**config.mk**
```make
export PLATFORM = asap7
export DESIGN_NAME = core_bus_port
export DESIGN_NICKNAME = d
export VERILOG_FILES = /design/src/rtl/core_bus_port.sv
export SDC_FILE = /design/constraint.sdc
export NUM_CORES = 1
export LEC_CHECK = 0
export BUFFER_PORTS_ARGS = -buffer_cell BUFx2_ASAP7_75t_R
export CAP_MARGIN = 20
export CORE_ASPECT_RATIO = 0.8
export CORE_MARGIN = 1
export CORE_UTILIZATION = 40
export CORNER = WC
export CTS_BUF_LIST = BUFx8_ASAP7_75t_R
export CTS_CLUSTER_DIAMETER = 5
export DETAILED_ROUTE_END_ITERATION = 8
export PLACE_DENSITY = 0.68
export SLEW_MARGIN = 0
export SYNTH_ARGS = -nofsm -noshare
export SYNTH_HDL_FRONTEND = slang
export SYNTH_SLANG_ARGS = --single-unit
export TNS_END_PERCENT = 1
```
**constraint.sdc**
```tcl
# times in ps, capacitances in fF
create_clock -name clk -period 380 [get_ports clk]
set_input_delay 19 -clock clk [delete_from_list [all_inputs] [get_ports clk]]
set_output_delay 19 -clock clk [all_outputs]
set_load 1 [all_outputs]
```
**src/rtl/core_bus_port.sv**
```systemverilog
// core_bus_port: per-core memory port between a MIPS core's data-memory
// interface and one request/grant slot of the dual-core bus arbiter.
// The core's access is latched, a request is raised, and the core is stalled
// until the arbiter has carried out the access. Read data is captured only
// after READ_LAT consecutive grant cycles in WAIT.
// Optional feature macro: BUS_PORT_TIMEOUT_EN (wait-cycle watchdog with a
// sticky bus_timeout flag; when undefined the port waits indefinitely).
module core_bus_port #(
    parameter int READ_LAT = 2,
    parameter int TIMEOUT  = 64
) (
    input  logic        clk,
    input  logic        reset,
    input  logic        core_memread,
    input  logic        core_memwrite,
    input  logic [15:0] core_addr,
    input  logic [7:0]  core_writedata,
    output logic [7:0]  core_readdata,
    output logic        stall,
    output logic        request,
    output logic        memread,
    output logic        memwrite,
    output logic [15:0] addr,
    output logic [7:0]  writedata,
    input  logic        grant,
    input  logic [7:0]  readdata,
    output logic        bus_timeout
);

    localparam int CNT_MAX = (READ_LAT > TIMEOUT) ? READ_LAT : TIMEOUT;
    localparam int CNT_W   = $clog2(CNT_MAX + 1);

    typedef enum logic [1:0] {
        IDLE = 2'd0,
        REQ  = 2'd1,
        WAIT = 2'd2,
        RESP = 2'd3
    } state_t;

    state_t             state;
    state_t             state_next;
    logic [CNT_W-1:0]   cnt;
    logic               access_strobe;
    logic               latch_en;
    logic               capture_en;
    logic               timeout_hit;

    assign access_strobe = core_memread | core_memwrite;

`ifdef BUS_PORT_TIMEOUT_EN
    logic [CNT_W-1:0]   wait_cnt;
    logic               timeout_flag;
    logic               wait_expired;

    assign wait_expired = (wait_cnt == CNT_W'(TIMEOUT - 1));
    assign bus_timeout  = timeout_flag;
`else
    assign bus_timeout  = 1'b0;
`endif

    // State register; reset abandons whatever access was in flight.
    always_ff @(posedge clk) begin
        if (reset) begin
            state <= IDLE;
        end else begin
            state <= state_next;
        end
    end

    // Next-state decode plus the combinational stall/request handshake.
    always_comb begin
        state_next  = state;
        request     = 1'b0;
        stall       = 1'b0;
        latch_en    = 1'b0;
        capture_en  = 1'b0;
        timeout_hit = 1'b0;
        case (state)
            IDLE: begin
                stall = access_strobe;
                if (access_strobe) begin
                    latch_en   = 1'b1;
                    state_next = REQ;
                end
            end
            REQ: begin
                stall   = 1'b1;
                // A granted write is issued once; dropping request now stops a repeat.
                request = !(grant && memwrite);
                if (grant) begin
                    state_next = memwrite ? RESP : WAIT;
                end
            end
            WAIT: begin
                stall   = 1'b1;
                request = 1'b1;
                if (grant && (cnt == CNT_W'(READ_LAT))) begin
                    capture_en = 1'b1;
                    state_next = RESP;
                end
            end
            RESP: begin
                state_next = IDLE;
            end
            default: begin
                state_next = IDLE;
            end
        endcase
`ifdef BUS_PORT_TIMEOUT_EN
        // Normal completion in the same cycle takes precedence over the watchdog.
        if (((state == REQ) || (state == WAIT)) && wait_expired && (state_next != RESP)) begin
            timeout_hit = 1'b1;
            state_next  = RESP;
        end
`endif
    end

    // Bus-side operation registers, grant counter and core read data.
    always_ff @(posedge clk) begin
        if (reset) begin
            memread       <= 1'b0;
            memwrite      <= 1'b0;
            addr          <= '0;
            writedata     <= '0;
            core_readdata <= '0;
            cnt           <= '0;
        end else begin
            case (state)
                IDLE: begin
                    if (latch_en) begin
                        addr      <= core_addr;
                        writedata <= core_writedata;
                        memwrite  <= core_memwrite;
                        memread   <= core_memread & ~core_memwrite;
                        cnt       <= '0;
                    end
                end
                REQ: begin
                    if (grant && memread) begin
                        cnt <= CNT_W'(1);
                    end
                end
                WAIT: begin
                    // Only an unbroken run of grants counts, so captured data is ours.
                    if (!grant) begin
                        cnt <= '0;
                    end else if (!capture_en) begin
                        cnt <= cnt + CNT_W'(1);
                    end
                end
                RESP: begin
                    memread  <= 1'b0;
                    memwrite <= 1'b0;
                end
                default: begin
                    cnt <= '0;
                end
            endcase
            if (capture_en) begin
                core_readdata <= readdata;
            end else if (timeout_hit && memread) begin
                core_readdata <= 8'hFF;
            end
        end
    end

`ifdef BUS_PORT_TIMEOUT_EN
    // Watchdog: counts REQ/WAIT cycles of the current access; flag is sticky.
    always_ff @(posedge clk) begin
        if (reset) begin
            wait_cnt     <= '0;
            timeout_flag <= 1'b0;
        end else begin
            if (latch_en) begin
                wait_cnt <= '0;
            end else if ((state == REQ) || (state == WAIT)) begin
                wait_cnt <= wait_cnt + CNT_W'(1);
            end
            if (timeout_hit) begin
                timeout_flag <= 1'b1;
            end
        end
    end
`endif

endmodule
```
# Yosys cells after proc, flatten, opt, wreduce, memory -nomap -nowiden
# Cells that the tools add are included.
[totals]
reg_bits = 43
output_inout_bits = 37
[classes]
n_addsub = 1
n_eq_ne = 10
n_mux = 21
n_bitwise = 3
reduce_logical = 12
[op_table]
columns = ["op", "count"]
rows = [
  ["7-bit 2-to-1 mux", 4],
  ["7-bit one-hot mux with 3 select lines", 1],
  ["2-bit inequality test, second input constant", 5],
  ["8-bit 2-to-1 mux", 1],
  ["1-bit one-hot mux with 2 select lines", 4],
  ["2-bit one-hot mux with 4 select lines", 1],
  ["7-bit by 1-bit adder with 7-bit output, second input constant", 1],
  ["7-bit by 2-bit equality test with 1-bit output, second input constant", 1],
  ["1-bit 2-to-1 mux", 7],
  ["2-bit 2-to-1 mux", 3],
  ["2-bit equality test, second input constant", 2],
  ["2-bit AND reduction", 2],
  ["4-bit AND reduction", 1],
  ["1-bit logical AND", 3],
  ["3-bit inequality test, second input constant", 1],
  ["3-bit AND reduction", 1],
  ["3-bit nonzero test", 1],
  ["2-bit by 1-bit equality test with 1-bit output, second input constant", 1],
  ["2-bit zero test", 1],
  ["2-bit nonzero test", 1],
  ["2-bit OR reduction", 1],
  ["1-bit AND", 1],
  ["1-bit zero test", 1],
  ["1-bit NOT", 1],
  ["1-bit OR", 1],
]

# Depth between registers and ports, before layout
[depth]
depth_word = 7
ltp_mapped = 7

# Least setup slack after synthesis
# OpenSTA, ideal clock, no wires.
[synth_path]
path_type = "register -> register"
from = "reg cnt[4]"
to = "reg cnt[0]"
t_arrival_ps = 384.4
required_ps = 372.1
setup_slack_ps = -12.3
stages_incl_launch_ff = 8
path_cell_list = "DFFHQNx1 BUFx6f AND4x1 AND5x2 NAND2x2 AO21x1 OA211x2 BUFx6f"
[synth_between]
elab_chain_len = 6
[synth_rtl]
columns = ["item", "line_no", "text"]
rows = [
  ["start: declaration", "42", "logic [CNT_W-1:0] cnt;"],
  ["start signal: assignment", "148", "cnt <= cnt + CNT_W'(1);"],
  ["7-bit by 2-bit equality test with 1-bit output", "97", "if (grant && (cnt == CNT_W'(READ_LAT))) begin"],
  ["1-bit logical AND", "97", ""],
  ["1-bit 2-to-1 mux", "97", ""],
  ["1-bit 2-to-1 mux", "78", "case (state)"],
  ["3-bit inequality test (no source line)", "n/a", ""],
  ["4-bit AND reduction (no source line)", "n/a", ""],
]
# Every way passes these cells.
# A chain may end at the register's enable or synchronous reset.

# Final worst setup path
[layout_path]
from = "reg state[0]"
to = "reg cnt[6]"
[layout_between]
elab_chain_len = 4
[layout_rtl]
columns = ["item", "line_no", "text"]
rows = [
  ["start: declaration", "40", "state_t state;"],
  ["start signal: assignment", "66", "state <= state_next;"],
  ["2-bit equality test / 2-bit zero test (equally long branches)", "78, 128", ""],
  ["1-bit 2-to-1 mux", "78", ""],
  ["3-bit inequality test (no source line) / 2-bit inequality test (equally long branches)", "n/a", ""],
  ["4-bit AND reduction (no source line)", "n/a", ""],
]
# Parallel ways exist; a longest one is shown, timed or not.

==> impl_metrics.ini <==
[critical_path]
end_kind = register
cp_max_fo = 7
crit_path_start_kind = register
worstPathArrival_ps = 417
critPathRequiredTime_ps = 431
worstSetupPathType = reg -> reg

[clocking]
cts_root_buf = BUFx8
cts.htree.levels = 2
cts_setup_buffers = 0
cts.path.max_buffers = 2
worstSkewPairLatency_ps = 68
clock_sinks = 43
post_cts_resized = 0
tritoncts = done
clkSlewWorstSetupHoldPaths_ps = 25
numCtsBuffers = 5

[placement]
io_buffers = 72
pre_cts_slack_ps = 11.2
place.gp.congestion = 0.539
dpl_cell_area_um2 = 34.5
dp.cells = 346
dp_hpwl_um = 430

[detailed_routing]
vias = 2175
vias_per_cell = 5.98
drc_errors = 0
ant_nets = 0
drt_iter0_markers = 50
finalWirelength_um = 574
first_pass_iters = 4
routedWlPerCell_um = 1.58

[global_routing]
grt_start_max_net_pins = 27
grt_pass1_wl_um = 936
grt-ovfl-total = 0
grt_pass1_vias = 2064
grtUsageTotal_pct = 6.27

[timing]
hold_violations = 0
fin_skew_ps = 3.39
slew_headroom_pct = 61.1
fmax_mhz = 2730
worst_pin_slew_ps = 125
setup_viol = 0
finalCritPeriodShare_pct = 96.3
slew_viol_final = 0
min_period_ps = 366
fin_tns_setup_ps = 0
rsz0062_at_grt = false
setup_ws_ps = 14.1

[pwr]
peakVddDrop_mv = 2.17
p_leak_nw = 446
power_density_nw_per_um2 = 7060

[logic_synthesis]
synth_top_area_share_pct = 41.4
synth_common_cells = INVx1 (45), DFFHQNx1 (43), BUFx2 (42)
netlist-cell-type-count = 24
yosysSeqAreaShare_pct = 41.4
synthArstFlopShare_pct = 0
synth_seq_cells = 43
synth_area_leader_cell = DFFHQNx1
yosysMostFrequentCell = INVx1
syn_nets = 290
yosys_warnings = 1
netlist_top_cells_area = DFFHQNx1 (41%), OA211x2 (14%), BUFx2 (10%)
synthFlopType = DFFHQNx1
syn_area_um2 = 30.3
syn-instance-count = 253
syn_avg_cell_area_um2 = 0.120

[cells_and_area]
area_growth_syn_to_layout_pct = 19.9
n_antenna_cell = 0
stdcell_count = 364
drive_above_1_share_pct = 56.5
final_nets = 344
finalCoreUtilization_pct = 49.7
design_area_um2 = 36.3

[die]
num_io_pins = 74
core_um2 = 73.1
dieArea_um2 = 115
initial_core_util_pct = 41.5
die_h_um = 9.78
die_w_um = 11.7
rows = 28

[outcome]
status = complete, no violations

[job]
drv_cap = 0

[min_path]
hp-class = in -> reg
-- power by group --
group | switching [mW] | leakage, nW | internal [mW]
Combinational | 0.0263 | 309 | 0.0333
Clock | 0.0370 | 20.0 | 0.0377
Sequential | 0.00322 | 117 | 0.118
-- path summary, 6_finish.rpt --
kind | start | to | slack, ps | cells past startpoint
worst max-delay path | state[0] | cnt[6] | 14 | 5
worst min-delay path | reset | state[0] | 6 | 4
worst max register to register | state[0] | cnt[6] | 14 | 5
worst min register to register | cnt[3] | cnt[3] | 110 | 2
-- cell families (layout without fill, tap and decap cells) --
| family | Yosys count | after routing | synth area share (%) |
|---|---|---|---|
| buf+inv | 91 | 146 | 18.1 |
| compound gates | 62 | 62 | 22.9 |
| simple gates | 56 | 56 | 17.4 |
| flops | 43 | 43 | 41.4 |
| other cells | 1 | 1 | 0.144 |
-- layout make-up --
cell class / instances / area [um^2]
Clock buffer: 5 / 0.875
Clock inverter: 3 / 0.233
Fill cell: 391 / 36.8
Inverter: 45 / 1.97
Multi-Input combinational cell: 118 / 12.2
Sequential cell: 43 / 12.5
Tap cell: 56 / 1.63
Tie cell: 1 / 0.0437
Timing Repair Buffer: 93 / 6.81
-- placed cells by master, fill, tap and decap left out, drive strengths merged --
| cell type | instances |
|---|---|
| OA31 | 2 |
| AND5 | 1 |
| OR3 | 3 |
| BUF | 98 |
| OA21 | 2 |
| INV | 48 |
| AND3 | 8 |
| DFFHQN | 43 |
| OR4 | 3 |
| OA211 | 37 |
| AND2 | 6 |
| AO21 | 16 |
| AOI21 | 2 |
| OR5 | 1 |
| OR2 | 24 |
| OAI21 | 3 |
| NAND2 | 6 |
| NOR2 | 3 |
| TIELO | 1 |
| AND4 | 1 |
-- sequential cells by signal (all words and copies together), names as in the netlist --
signal         cells
memwrite           1
addr              16
cnt                7
core_readdata      8
state              2
memread            1
writedata          8
-- critical path: stages, from the launching register on --
cell and delay, ps:
DFFHQNx1 91, AND2x2 43, AND3x1 64, OR3x1 70
OA211x2 56, AO21x1 24
-- metal layers --
metal | wire length (um) | vias to the layer above | track usage, %
M6 | 0 | 0 | 0
M1 | - | 899 | -
M3 | 225 | 131 | 10.2
M4 | 63 | 43 | 3.02
M5 | 34 | 0 | 3.03
M7 | 0 | - | 0
M2 | 251 | 1102 | 14.9
-- through the flow --
step / power (mW) / hold WS (ps)
after floorplan: 0.173 / 29.1
after global placement: 0.184 / 58.3
after detailed placement: 0.185 / 58.8
after CTS: 0.259 / 4.76
after global routing: 0.266 / 7.80
final: 0.256 / 5.70
-- timing repair --
item / 4_1_cts / 5_1_grt
endpoints found under the setup margin: 0 / 0
endpoints found under the hold margin: 10 / 0
hold buffers: 10 / 0
(Power assumes the default switching activity.)
